**src/rtl/rect_fill_writer.sv**
```systemverilog
// -----------------------------------------------------------------------------
// rect_fill_writer
//
// Drawing stage that feeds one framebuffer write port. It accepts
// solid-rectangle draw commands over a valid/ready handshake, clips each one
// to the H_RES x V_RES screen, and emits one 4-bit colour-index write per
// clock in row-major order.
//
// Optional feature (compile-time macro RECT_FRAME_CLEAR_EN):
//   A rising edge on vsync schedules a full-buffer clear with CLEAR_COLOR.
//   The clear starts once the block is back in IDLE and takes priority over
//   a waiting command. Without the macro, vsync is ignored.
//
// Parameters:
//   H_RES, V_RES  visible screen size (the row-base shift-add assumes 640)
//   ADDR_W        framebuffer address width
//   CLEAR_COLOR   colour index written by the frame clear
//
// Ports:
//   clk           pixel clock, all logic on the rising edge
//   reset         asynchronous, active-high reset
//   vsync         frame sync, synchronous to clk (used only with the macro)
//   cmd_valid     command present
//   cmd_ready     block can accept a command (combinational from state)
//   cmd_x0/cmd_y0 top-left corner of the rectangle
//   cmd_w/cmd_h   rectangle size in pixels/lines
//   cmd_color     colour index to fill with
//   wr_en         registered write strobe
//   wr_addr       registered pixel address, y*H_RES + x
//   wr_data       registered colour index
//   busy          state is not IDLE
//   rect_done     registered one-cycle pulse when a command finishes
// -----------------------------------------------------------------------------
module rect_fill_writer #(
    parameter int         H_RES       = 640,
    parameter int         V_RES       = 480,
    parameter int         ADDR_W      = 19,
    parameter logic [3:0] CLEAR_COLOR = 4'd0
) (
    input  logic              clk,
    input  logic              reset,
    input  logic              vsync,
    input  logic              cmd_valid,
    output logic              cmd_ready,
    input  logic [9:0]        cmd_x0,
    input  logic [8:0]        cmd_y0,
    input  logic [9:0]        cmd_w,
    input  logic [8:0]        cmd_h,
    input  logic [3:0]        cmd_color,
    output logic              wr_en,
    output logic [ADDR_W-1:0] wr_addr,
    output logic [3:0]        wr_data,
    output logic              busy,
    output logic              rect_done
);

    localparam logic [10:0]       H_RES_C   = 11'(H_RES);
    localparam logic [10:0]       V_RES_C   = 11'(V_RES);
    localparam logic [ADDR_W-1:0] LINE_STEP = ADDR_W'(H_RES);

    typedef enum logic [1:0] {
        S_IDLE  = 2'd0,
        S_SETUP = 2'd1,
        S_FILL  = 2'd2
`ifdef RECT_FRAME_CLEAR_EN
        ,
        S_CLEAR = 2'd3
`endif
    } state_t;

    state_t state;
    state_t state_next;

    // Latched command fields; the command inputs are don't-care after accept.
    logic [9:0]        x0_q;
    logic [8:0]        y0_q;
    logic [9:0]        w_q;
    logic [8:0]        h_q;
    logic [3:0]        color_q;

    // Clipped bounds (exclusive) and the fill walk position.
    logic [10:0]       x_end_q;
    logic [10:0]       y_end_q;
    logic [9:0]        cur_x;
    logic [8:0]        cur_y;
    logic [ADDR_W-1:0] row_base_q;

    logic [10:0]       x_sum;
    logic [10:0]       y_sum;
    logic [10:0]       x_end;
    logic [10:0]       y_end;
    logic              rect_empty;
    logic [ADDR_W-1:0] row_base;
    logic              row_last;
    logic              rect_last;
    logic              accept;

    // -------------------------------------------------------------------------
    // Optional frame clear
    // -------------------------------------------------------------------------
`ifdef RECT_FRAME_CLEAR_EN
    localparam logic [ADDR_W-1:0] LAST_ADDR = ADDR_W'(H_RES * V_RES - 1);

    logic vsync_q;
    logic clear_pending;
    logic vsync_rise;
    logic start_clear;
    logic clear_last;

    assign vsync_rise  = vsync && !vsync_q;
    assign start_clear = (state == S_IDLE) && clear_pending;
    assign clear_last  = (wr_addr == LAST_ADDR);
    assign cmd_ready   = (state == S_IDLE) && !clear_pending;

    always_ff @(posedge clk or posedge reset) begin
        if (reset) begin
            vsync_q       <= 1'b0;
            clear_pending <= 1'b0;
        end else begin
            vsync_q <= vsync;
            // Taking the pending clear wins over a coincident edge; an edge
            // seen while already clearing is dropped.
            if (start_clear) begin
                clear_pending <= 1'b0;
            end else if (vsync_rise && (state != S_CLEAR)) begin
                clear_pending <= 1'b1;
            end
        end
    end
`else
    logic [4:0] unused_ok;
    assign unused_ok = {vsync, CLEAR_COLOR};
    assign cmd_ready = (state == S_IDLE);
`endif

    // -------------------------------------------------------------------------
    // Clipping and walk arithmetic
    // -------------------------------------------------------------------------
    assign x_sum = {1'b0, x0_q} + {1'b0, w_q};
    assign y_sum = {2'b0, y0_q} + {2'b0, h_q};
    assign x_end = (x_sum > H_RES_C) ? H_RES_C : x_sum;
    assign y_end = (y_sum > V_RES_C) ? V_RES_C : y_sum;

    assign rect_empty = ({1'b0, x0_q} >= H_RES_C) || ({2'b0, y0_q} >= V_RES_C) ||
                        (w_q == 10'd0) || (h_q == 9'd0);

    // y*640 as y*512 + y*128, avoiding a general multiplier.
    assign row_base = (ADDR_W'(y0_q) << 9) + (ADDR_W'(y0_q) << 7);

    assign row_last  = (({1'b0, cur_x} + 11'd1) == x_end_q);
    assign rect_last = row_last && (({2'b0, cur_y} + 11'd1) == y_end_q);

    assign accept = (state == S_IDLE) && cmd_valid && cmd_ready;
    assign busy   = (state != S_IDLE);

    // -------------------------------------------------------------------------
    // FSM
    // -------------------------------------------------------------------------
    always_ff @(posedge clk or posedge reset) begin
        if (reset) begin
            state <= S_IDLE;
        end else begin
            state <= state_next;
        end
    end

    // NOTE: every output of a combinational block gets a default before the
    // case, so no path leaves it unassigned and no latch is inferred.
    always_comb begin
        state_next = state;
        case (state)
            S_IDLE: begin
`ifdef RECT_FRAME_CLEAR_EN
                if (start_clear) begin
                    state_next = S_CLEAR;
                end else
`endif
                if (accept) begin
                    state_next = S_SETUP;
                end
            end
            S_SETUP: state_next = rect_empty ? S_IDLE : S_FILL;
            S_FILL: begin
                if (rect_last) begin
                    state_next = S_IDLE;
                end
            end
`ifdef RECT_FRAME_CLEAR_EN
            S_CLEAR: begin
                if (clear_last) begin
                    state_next = S_IDLE;
                end
            end
`endif
            default: state_next = S_IDLE;
        endcase
    end

    // -------------------------------------------------------------------------
    // Datapath and registered outputs
    // -------------------------------------------------------------------------
    // NOTE: sequential state uses non-blocking assignments so every register
    // samples the pre-edge values, independent of statement order.
    always_ff @(posedge clk or posedge reset) begin
        if (reset) begin
            wr_en      <= 1'b0;
            wr_addr    <= '0;
            wr_data    <= 4'd0;
            rect_done  <= 1'b0;
            x0_q       <= '0;
            y0_q       <= '0;
            w_q        <= '0;
            h_q        <= '0;
            color_q    <= '0;
            x_end_q    <= '0;
            y_end_q    <= '0;
            cur_x      <= '0;
            cur_y      <= '0;
            row_base_q <= '0;
        end else begin
            rect_done <= 1'b0;
            case (state)
                S_IDLE: begin
`ifdef RECT_FRAME_CLEAR_EN
                    if (start_clear) begin
                        wr_en   <= 1'b1;
                        wr_addr <= '0;
                        wr_data <= CLEAR_COLOR;
                    end else
`endif
                    if (accept) begin
                        x0_q    <= cmd_x0;
                        y0_q    <= cmd_y0;
                        w_q     <= cmd_w;
                        h_q     <= cmd_h;
                        color_q <= cmd_color;
                    end
                end
                S_SETUP: begin
                    x_end_q <= x_end;
                    y_end_q <= y_end;
                    if (rect_empty) begin
                        rect_done <= 1'b1;
                    end else begin
                        wr_en      <= 1'b1;
                        wr_addr    <= row_base + ADDR_W'(x0_q);
                        wr_data    <= color_q;
                        cur_x      <= x0_q;
                        cur_y      <= y0_q;
                        row_base_q <= row_base;
                    end
                end
                S_FILL: begin
                    if (rect_last) begin
                        wr_en     <= 1'b0;
                        rect_done <= 1'b1;
                    end else if (row_last) begin
                        // Wrap to the next row with no bubble cycle.
                        cur_x      <= x0_q;
                        cur_y      <= cur_y + 9'd1;
                        row_base_q <= row_base_q + LINE_STEP;
                        wr_addr    <= row_base_q + LINE_STEP + ADDR_W'(x0_q);
                    end else begin
                        cur_x   <= cur_x + 10'd1;
                        wr_addr <= wr_addr + ADDR_W'(1);
                    end
                end
`ifdef RECT_FRAME_CLEAR_EN
                S_CLEAR: begin
                    if (clear_last) begin
                        wr_en <= 1'b0;
                    end else begin
                        wr_addr <= wr_addr + ADDR_W'(1);
                    end
                end
`endif
                default: ;
            endcase
        end
    end

endmodule

```
**config.mk**
```make
export PLATFORM = asap7
export DESIGN_NAME = rect_fill_writer
export DESIGN_NICKNAME = d
export VERILOG_FILES = /design/src/rtl/rect_fill_writer.sv
export SDC_FILE = /design/constraint.sdc
export NUM_CORES = 1
export LEC_CHECK = 0
export BUFFER_PORTS_ARGS = -buffer_cell BUFx2_ASAP7_75t_R
export CAP_MARGIN = 5
export CORE_MARGIN = 1.2
export CORE_UTILIZATION = 40
export CORNER = TC
export DETAILED_ROUTE_END_ITERATION = 8
export HOLD_SLACK_MARGIN = 3.0
export SLEW_MARGIN = 20
export SYNTH_ARGS = -nofsm -noshare
export SYNTH_HDL_FRONTEND = slang
export SYNTH_SLANG_ARGS = --single-unit
export TNS_END_PERCENT = 30
```
**constraint.sdc**
```tcl
# times in ps, capacitances in fF
create_clock -name clk -period 480 [get_ports clk]
set_input_delay 24 -clock clk [delete_from_list [all_inputs] [get_ports clk]]
set_output_delay 24 -clock clk [all_outputs]
set_load 10 [all_outputs]
```
# After elaboration in Yosys (flattened, before gate mapping)
# Index checks and enable logic that the tools add are counted.
[totals] word_cells=85 register_bits=129 in_bits=46 out_inout_bits=27
[classes] n_mux=28 n_lt_le_gt_ge=4 n_reduce_logical=17 n_addsub=11 bitwise=1 eq_ne=9
[ops] cell="2-to-1 mux 19 bit" n=6
[ops] cell="one-hot mux 19 bit (2 select lines)" n=2
[ops] cell="2-to-1 mux 10 bit" n=4
[ops] cell="adder 19 x 10 -> 19 bit" n=2
[ops] cell="2-to-1 mux 9 bit" n=3
[ops] cell="one-hot mux 10 bit (2 select lines)" n=1
[ops] cell="adder 18 x 16 -> 19 bit" n=1
[ops] cell="adder 19 x 1 -> 19 bit (second input constant)" n=1
[ops] cell="adder 19 x 10 -> 19 bit (second input constant)" n=1
[ops] cell="one-hot mux 9 bit (2 select lines)" n=1
[ops] cell="adder 10 x 1 -> 11 bit (second input constant)" n=1
[ops] cell="adder 10 x 10 -> 11 bit" n=1
[ops] cell="equality test 10 x 11 -> 1 bit" n=1
[ops] cell="equality test 11 bit" n=1
[ops] cell="greater-than comparator 11 x 10 -> 1 bit (second input constant)" n=1
[ops] cell="2-to-1 mux 11 bit" n=1
[ops] cell="adder 10 x 1 -> 10 bit (second input constant)" n=1
[ops] cell="adder 9 x 1 -> 10 bit (second input constant)" n=1
[ops] cell="adder 9 x 9 -> 10 bit" n=1
[ops] cell=">= comparator 10 bit (second input constant)" n=1
[ops] cell="greater-than comparator 10 x 9 -> 1 bit (second input constant)" n=1
[ops] cell="zero test 10 bit" n=1
[ops] cell="adder 9 x 1 -> 9 bit (second input constant)" n=1
[ops] cell=">= comparator 9 bit (second input constant)" n=1
[ops] cell="other kinds (17)" n=34

# Longest topological paths before layout
# Gate-level depths: netlist (run 1).
[logic_depth] ltp_word=6 mapped_depth=12 mapped_depth_nobuf=11

# Worst setup path before layout (run 1)
# OpenSTA, ideal clock, no wires.
[synth_path] path_kind="flip-flop to flip-flop" start="register y0_q[2]" end="register wr_addr[17]" n_path_buf=1 stages_incl_launch_ff=13 path_slack_ps=7.2 t_arrival_ps=453.9 synth_period_minus_slack_ps=472.8 path_cell_list="DFFASRHQNx1 -> BUFx2 -> OR2x2 -> FAx1 -> XNOR2x2 -> XNOR2x2 -> AND3x1 -> OAI21x1 -> OR3x1 -> OR5x1 -> XOR2x2 -> AO221x1 -> OA21x2"
[synth_between] elab_chain_len=6
[synth_lines] element="start: declaration" line_no="76" text="logic [8:0] y0_q;"
[synth_lines] element="start signal: assignment" line_no="233" text="y0_q <= cmd_y0;"
[synth_lines] element="branches (longest 6 deep; another with adder 18 x 16 -> 19 bit)"
[synth_lines] element="end signal: assignment" line_no="246" text="wr_addr <= row_base + ADDR_W'(x0_q);"
[synth_lines] element="end signal: assignment" line_no="262" text="wr_addr <= row_base_q + LINE_STEP + ADDR_W'(x0_q);"
[synth_lines] element="end signal: assignment" line_no="265" text="wr_addr <= wr_addr + ADDR_W'(1);"
[synth_lines] element="end: declaration" line_no="51" text="output logic [ADDR_W-1:0] wr_addr,"
# Several ways; the timed one is not identified. The select of a mux whose other input is x is not followed.
# A chain may end at the register's enable or synchronous reset.

# Worst setup path in the final report (run 1)
[layout_path] start="register cur_x[3]" end="register cur_y[0]"
[layout_between] elab_chain_len=5
[layout_lines] element="start: declaration" line_no="84" text="logic [9:0] cur_x;"
[layout_lines] element="start signal: assignment" line_no="248" text="cur_x <= x0_q;"
[layout_lines] element="start signal: assignment" line_no="259" text="cur_x <= x0_q;"
[layout_lines] element="start signal: assignment" line_no="264" text="cur_x <= cur_x + 10'd1;"
[layout_lines] element="adder 10 x 1 -> 11 bit (*)" line_no="150" text="assign row_last = (({1'b0, cur_x} + 11'd1) == x_end_q);"
[layout_lines] element="equality test 11 bit (*)" line_no="150"
[layout_lines] element="logical AND 1 bit" line_no="151" text="assign rect_last = row_last && (({2'b0, cur_y} + 11'd1) == y_end_q);"
[layout_lines] element="inequality test 2 bit (no source line)"
[layout_lines] element="AND reduction 4 bit (no source line) (*)"
[layout_lines] element="end signal: assignment" line_no="249" text="cur_y <= y0_q;"
[layout_lines] element="end signal: assignment" line_no="260" text="cur_y <= cur_y + 9'd1;"
[layout_lines] element="end: declaration" line_no="85" text="logic [8:0] cur_y;"
# Mark *: on every way between the ends. The rest lies on a longest branch, timed or not.

==> results of run 1 <==
[worst reg2reg max path: cells and delay by family, from the launching register on]
kind	cells	stage delay, ps
flip-flops	1	65
AO/OA/AOI/OAI	3	102
buffers and inverters	2	60
AND/OR/NAND/NOR	6	232
[final timing paths]
path | slack [ps] | to | start | cells after the start
max | 12 | cur_y[0] | cur_x[3] | 11
min | 11 | w_q[3] | cmd_w[3] | 5
max reg2reg | 12 | cur_y[0] | cur_x[3] | 11
min reg2reg | 57 | x_end_q[0] | x_end_q[0] | 1
max in group asynchronous | 325 | cur_y[1] | reset | 5
min in group asynchronous | 16 | x0_q[1] | reset | 4
[cell type report]
class / instances / area share [%]
tie cells: 119 / 3.27
well taps: 132 / 2.42
flip-flops and latches: 119 / 28.3
clock inverters: 13 / 0.741
multi-input cells: 684 / 48.5
repair buffers: 244 / 11.8
clock buffers: 19 / 2.35
inverters: 96 / 2.65
[power breakdown]
part | internal, mW | leakage, nW | switching, mW | total [mW]
combinational | 1.05 | 83.9 | 1.00 | 2.06
clock | 0.175 | 6.98 | 0.142 | 0.316
sequential | 0.511 | 21.4 | 0.194 | 0.705
total | 1.74 | 112 | 1.34 | 3.08
[flip-flops by register name, indices dropped and copies added (netlist names)]
signal and cells:
color_q 4, cur_x 10, cur_y 9, h_q 9, rect_done 1, row_base_q 12
state 2, w_q 10, wr_addr 19, wr_data 4, wr_en 1, x0_q 10
x_end_q 10, y0_q 9, y_end_q 9
[what timing repair did]
item                                    4_1_cts  5_1_grt
endpoints found under the setup margin        0       14
gates resized for setup                       0        3
setup buffers                                 0        1
hold buffers                                126        0
endpoints found under the hold margin       109        0
[through the flow]
step | hold WS (ps) | util (%) | setup TNS (ps)
2_1_floorplan | 34.7 | - | 0
3_3_place_gp | 51.1 | 45.0 | 0
3_5_place_dp | 51.2 | 45.0 | 0
4_1_cts | 6.15 | 49.3 | 0
5_1_grt | 6.60 | 49.4 | -0.944
6_report | 11.1 | 49.4 | 0
[per-layer routing]
layer / GRT usage, % / vias to the layer above / wire length (um)
M1: - / 3885 / -
M2: 20.0 / 5765 / 1210
M3: 16.2 / 463 / 1370
M4: 2.32 / 34 / 231
M5: 1.51 / 0 / 38
M6: 0 / 0 / 0
M7: 0 / - / 0
[logic make-up (layout without fill, tap and decap cells)]
family / count (synthesis) / after routing / synth area share (%)
AOI/OAI and AO/OA: 320 / 320 / 27.4
xor gates and xnor gates: 85 / 85 / 10.3
adders and majority gates: 21 / 21 / 2.36
buffers and inverters: 170 / 372 / 7.50
DFF: 119 / 119 / 34.2
other: 1 / 119 / 0.0331
and+or+nand+nor: 258 / 258 / 18.2
[cells in the final DEF, fill, tap and decap left out, types with 27 or more instances in the layout]
cell,synthesis,layout
BUFx2,65,197
DFFASRHQNx1,119,119
TIEHIx1,1,119
INVx1,96,95
AO21x1,92,92
OA21x2,73,73
XNOR2x2,67,67
OR3x1,59,59
NAND2x1,51,51
BUFx3,6,42
OAI21x1,34,34
OR2x2,34,33
OA211x2,27,27
==> results.yml, run 1 <==
outcome:
  outcome: "completed"
floorplan:
  floorplan.io_pins: 73
  die_area_um2: 423
  start_util_pct: 41.0
  rows: 66
  core_area_um2: 322
  die_y_um: 20.6
  die_width_um: 20.6
grt:
  grt_pass1_vias: 9189
  grt_pass1_wl_um: 4630
  globalRouteOverflowTotal: 0
  grt_max_degree: 69
  grt_overall_usage_pct: 8.21
synth:
  postSynthRegisterBits: 119
  yosysSeqAreaShare_pct: 34.2
  ys_async_sr_fraction_pct: 100
  netlist_top_cells_count: "119 x DFFASRHQNx1, 96 x INVx1, 92 x AO21x1"
  syn_avg_cell_area_um2: 0.136
  synth_top_flop_cell: "DFFASRHQNx1"
  synthesis.yosys.warnings: 1
  gate_count_of_the_mapped_netlist: 974
  synth_largest_type_area_fraction_pct: 34.2
  yosys.cell_count.top_type: "DFFASRHQNx1"
  synth_unique_cells: 42
  netlist_top_cells_area: "DFFASRHQNx1 34%, XNOR2x2 8.1%, AO21x1 6.1%"
  syn-cell-area_um2: 132
  netlist.top_cell.by_area: "DFFASRHQNx1"
placement:
  numPortBuffers: 71
  dp_slack_ps: 13.3
  place_congestion: 0.560
  detailed_place.area_um2: 145
  hpwlAfterDp_um: 2060
  place_inst: 1267
drt:
  detailed_routing_iteration_count_for_the_pre_antenna_repair_pass: 3
  ant_nets: 0
  wire_per_inst_um: 2.00
  vias_per_cell: 7.12
  num_vias: 10100
  drcViolationCount: 0
  detail_route.iter0.violations: 183
  drt_wl_total_um: 2860
final_layout:
  multi_input_area_um2: 77.2
  drive_gt1_share_pct: 42.4
  finalNetCount: 1332
  final_cell_area_um2: 159
  n_antenna_cell: 0
  seq_area_um2: 45.1
  layoutNonFillerInstCount: 1426
  final.fill_count: 1721
  area_delta_synth_final_pct: 20.7
worst_setup_path:
  criticalPathCategory: "flip-flop to flip-flop"
  critPathMaxFanout: 6
  worst_path_max_delay_cell: "OR5x2"
  top_delay_family_on_crit_path: "simple AND/OR/NAND/NOR gates"
  timing.critical_path.buf_inv: 2
  critPathArrivalTime_ps: 544
  cp_data_required_time_ps: 555
  setup.worst_path.end_class: "flip-flop"
  cp-start-kind: "flip-flop"
  crit_path_cell_trace: "OR5x2, BUFx3, OR3x1, AO21x1, AO221x2, NOR2x2, NOR2x2, OR3x2, BUFx3, OR3x1, OA211x2"
  critical_path.max_stage_delay_ps: 74
sta:
  timing.fmax_ghz: 2.14
  report.final.hold_viol_count: 0
  report.final.setup_viol: 0
  clock-skew-final_ps: 6.15
  slew_at_the_pin_closest_to_its_max_slew_limit_ps: 217
  setup_slack_ps: 12.0
  period_minus_slack_ps: 468
  timing_max_transition_violations_final: 0
  grt_setup_unrepaired: "yes"
  layout_worst_path_cycle_share_pct: 97.5
  timing.slew.headroom_pct: 32.3
cts:
  path_clk_slew_ps: 16
  cts_inserted_buffers: 17
  clock_tree.buffer_depth: 2
  clock_latency_of_the_later_clocked_register_in_the_worst_skew_pair_ps: 86
  htree_levels: 4
  clock_sinks: 119
  clock-root-buffer: "BUFx4"
  cts_tree: "built"
hold_path:
  holdCritPathClass: "input port to flip-flop"
power:
  power_density_mw_per_mm2: 19300
  power.total_mw: 3.08
  peakVddDrop_v: 0.00458
  power.leakage_nw: 112
run:
  max-cap-violations: 0
Power figures use the tool's default switching activity.
==> run 2: changes to the inputs <==
- clock period: 480 -> 390 ps (I/O delays scaled with it)
==> results.yml, run 2 (same netlist as run 1, synthesis figures left out) <==
hold_path:
  min_delay_path_depth: 5
  holdCritPathClass: "input port to flip-flop"
drt:
  num_vias: 10900
  detailed_routing_iteration_count_for_the_pre_antenna_repair_pass: 4
  detail_route.iter0.violations: 215
  ant_nets: 0
  wire_per_inst_um: 1.95
  drcViolationCount: 0
  drt_wl_total_um: 3090
  vias_per_cell: 6.89
power:
  power_density_mw_per_mm2: 24100
  power.leakage_nw: 135
  power.total_mw: 4.20
  peakVddDrop_v: 0.00750
placement:
  place_congestion: 0.568
  hpwlAfterDp_um: 2270
  numPortBuffers: 71
worst_setup_path:
  criticalPathCategory: "flip-flop to flip-flop"
  setup.worst_path.end_class: "flip-flop"
  cp-start-kind: "flip-flop"
  worstRegToRegCells: 10
  cp_data_required_time_ps: 465
  critPathArrivalTime_ps: 512
  critPathMaxFanout: 7
floorplan:
  start_util_pct: 41.0
  die_width_um: 20.6
  die_area_um2: 423
  core_area_um2: 322
  floorplan.io_pins: 73
  rows: 66
  die_y_um: 20.6
run:
  max-cap-violations: 0
grt:
  grt_max_degree: 54
  grt_pass1_vias: 9814
  globalRouteOverflowTotal: 0
  grt_pass1_wl_um: 4930
  grt_overall_usage_pct: 8.83
final_layout:
  largest_register_ff_count: 19
  layout.cells.most_common_list: "226 x BUFx2, 161 x BUFx3, 119 x DFFASRHQNx1, 119 x TIEHIx1, 93 x INVx1"
  drive_gt1_share_pct: 49.3
  finalNetCount: 1495
  n_antenna_cell: 0
  final_common_cell: "BUFx2"
  final_core_util_pct: 54.1
  area_delta_synth_final_pct: 32.2
  top_regs: "wr_addr: 19 flops, row_base_q: 12 flops"
  largest_register: "wr_addr"
sta:
  setup_slack_ps: -46.7
  slew_at_the_pin_closest_to_its_max_slew_limit_ps: 184
  report.final.hold_viol_count: 0
  report.final.setup_viol: 63
  clock-skew-final_ps: 10.4
  timing_max_transition_violations_final: 0
  timing.slew.headroom_pct: 42.5
  timing.fmax_ghz: 2.29
  holdWs_ps: 6.62
  layout_worst_path_cycle_share_pct: 112
  grt_setup_unrepaired: "yes"
  period_minus_slack_ps: 437
cts:
  clock_tree.buffer_depth: 2
  cts_tree: "built"
  cts_inserted_buffers: 17
  clock-root-buffer: "BUFx4"
  path_clk_slew_ps: 15
  htree_levels: 4
  clock_latency_of_the_later_clocked_register_in_the_worst_skew_pair_ps: 89
  clock_sinks: 119
outcome:
  failed_checks: "negative setup slack"
  outcome: "finished with violations"
-- run 2: timing repair --
| item | 4_1_cts | 5_1_grt |
|---|---|---|
| setup buffers | 4 | 3 |
| gates resized for setup | 15 | 7 |
| gates cloned | 2 | 0 |
| hold buffers | 151 | 3 |
| pin swaps | 18 | 25 |
| hold endpoints to repair | 83 | 3 |
| setup endpoints to repair | 66 | 66 |
-- run 2: metal layers --
metal	track usage, %	routed length, um	vias up
M1	-	-	4214
M2	21.6	1250	6146
M3	17.4	1510	542
M4	2.14	283	45
M5	1.70	50	0
M6	0	0	0
M7	0	0	-
-- run 2: worst paths after layout --
kind	endpoint	startpoint	slack (ps)
setup reg to reg	cur_y[3]	cur_x[2]	-47
max in group asynchronous	wr_addr[6]	reset	266
hold reg to reg	x_end_q[0]	x_end_q[0]	59
min in group asynchronous	wr_en	reset	10
hold / removal	x0_q[0]	cmd_x0[0]	7
setup / recovery	cur_y[3]	cur_x[2]	-47
-- run 2: critical path, stage by stage, from the launching register on --
cell and delay [ps]:
DFFASRHQNx1 61, OR5x2 75, OR3x2 52, XNOR2x1 25, AO221x2 42, NOR2x2 21
NOR2x2 16, OR3x2 51, BUFx3 32, AO21x1 23, AO21x1 20
-- run 2: power by group --
group / switching, mW / internal, mW / total [mW]
logic: 1.38 / 1.61 / 3.00
registers: 0.178 / 0.629 / 0.807
clock network: 0.164 / 0.231 / 0.395
-- run 2: layout make-up --
type / count / area (um2)
clock inverters: 10 / 0.816
flip-flops and latches: 119 / 45.1
clock buffers: 22 / 4.20
multi-input cells: 685 / 77.5
well taps: 132 / 3.85
tie cells: 119 / 5.21
fillers: 1677 / 148
repair buffers: 406 / 33.5
inverters: 96 / 4.27
-- run 2: stage by stage --
stage | area (um2) | worst slack [ps] | setup TNS (ps) | std cells
final | 175 | -46.7 | -1707 | 1589
after global routing | 175 | -55.6 | -2352 | 1589
after CTS | 174 | -41.3 | -1759 | 1583
after detailed placement | 157 | -49.8 | -2040 | 1394
after global placement | 157 | -43.8 | -1718 | 1394
after floorplan | 138 | -75.7 | -2469 | 1092
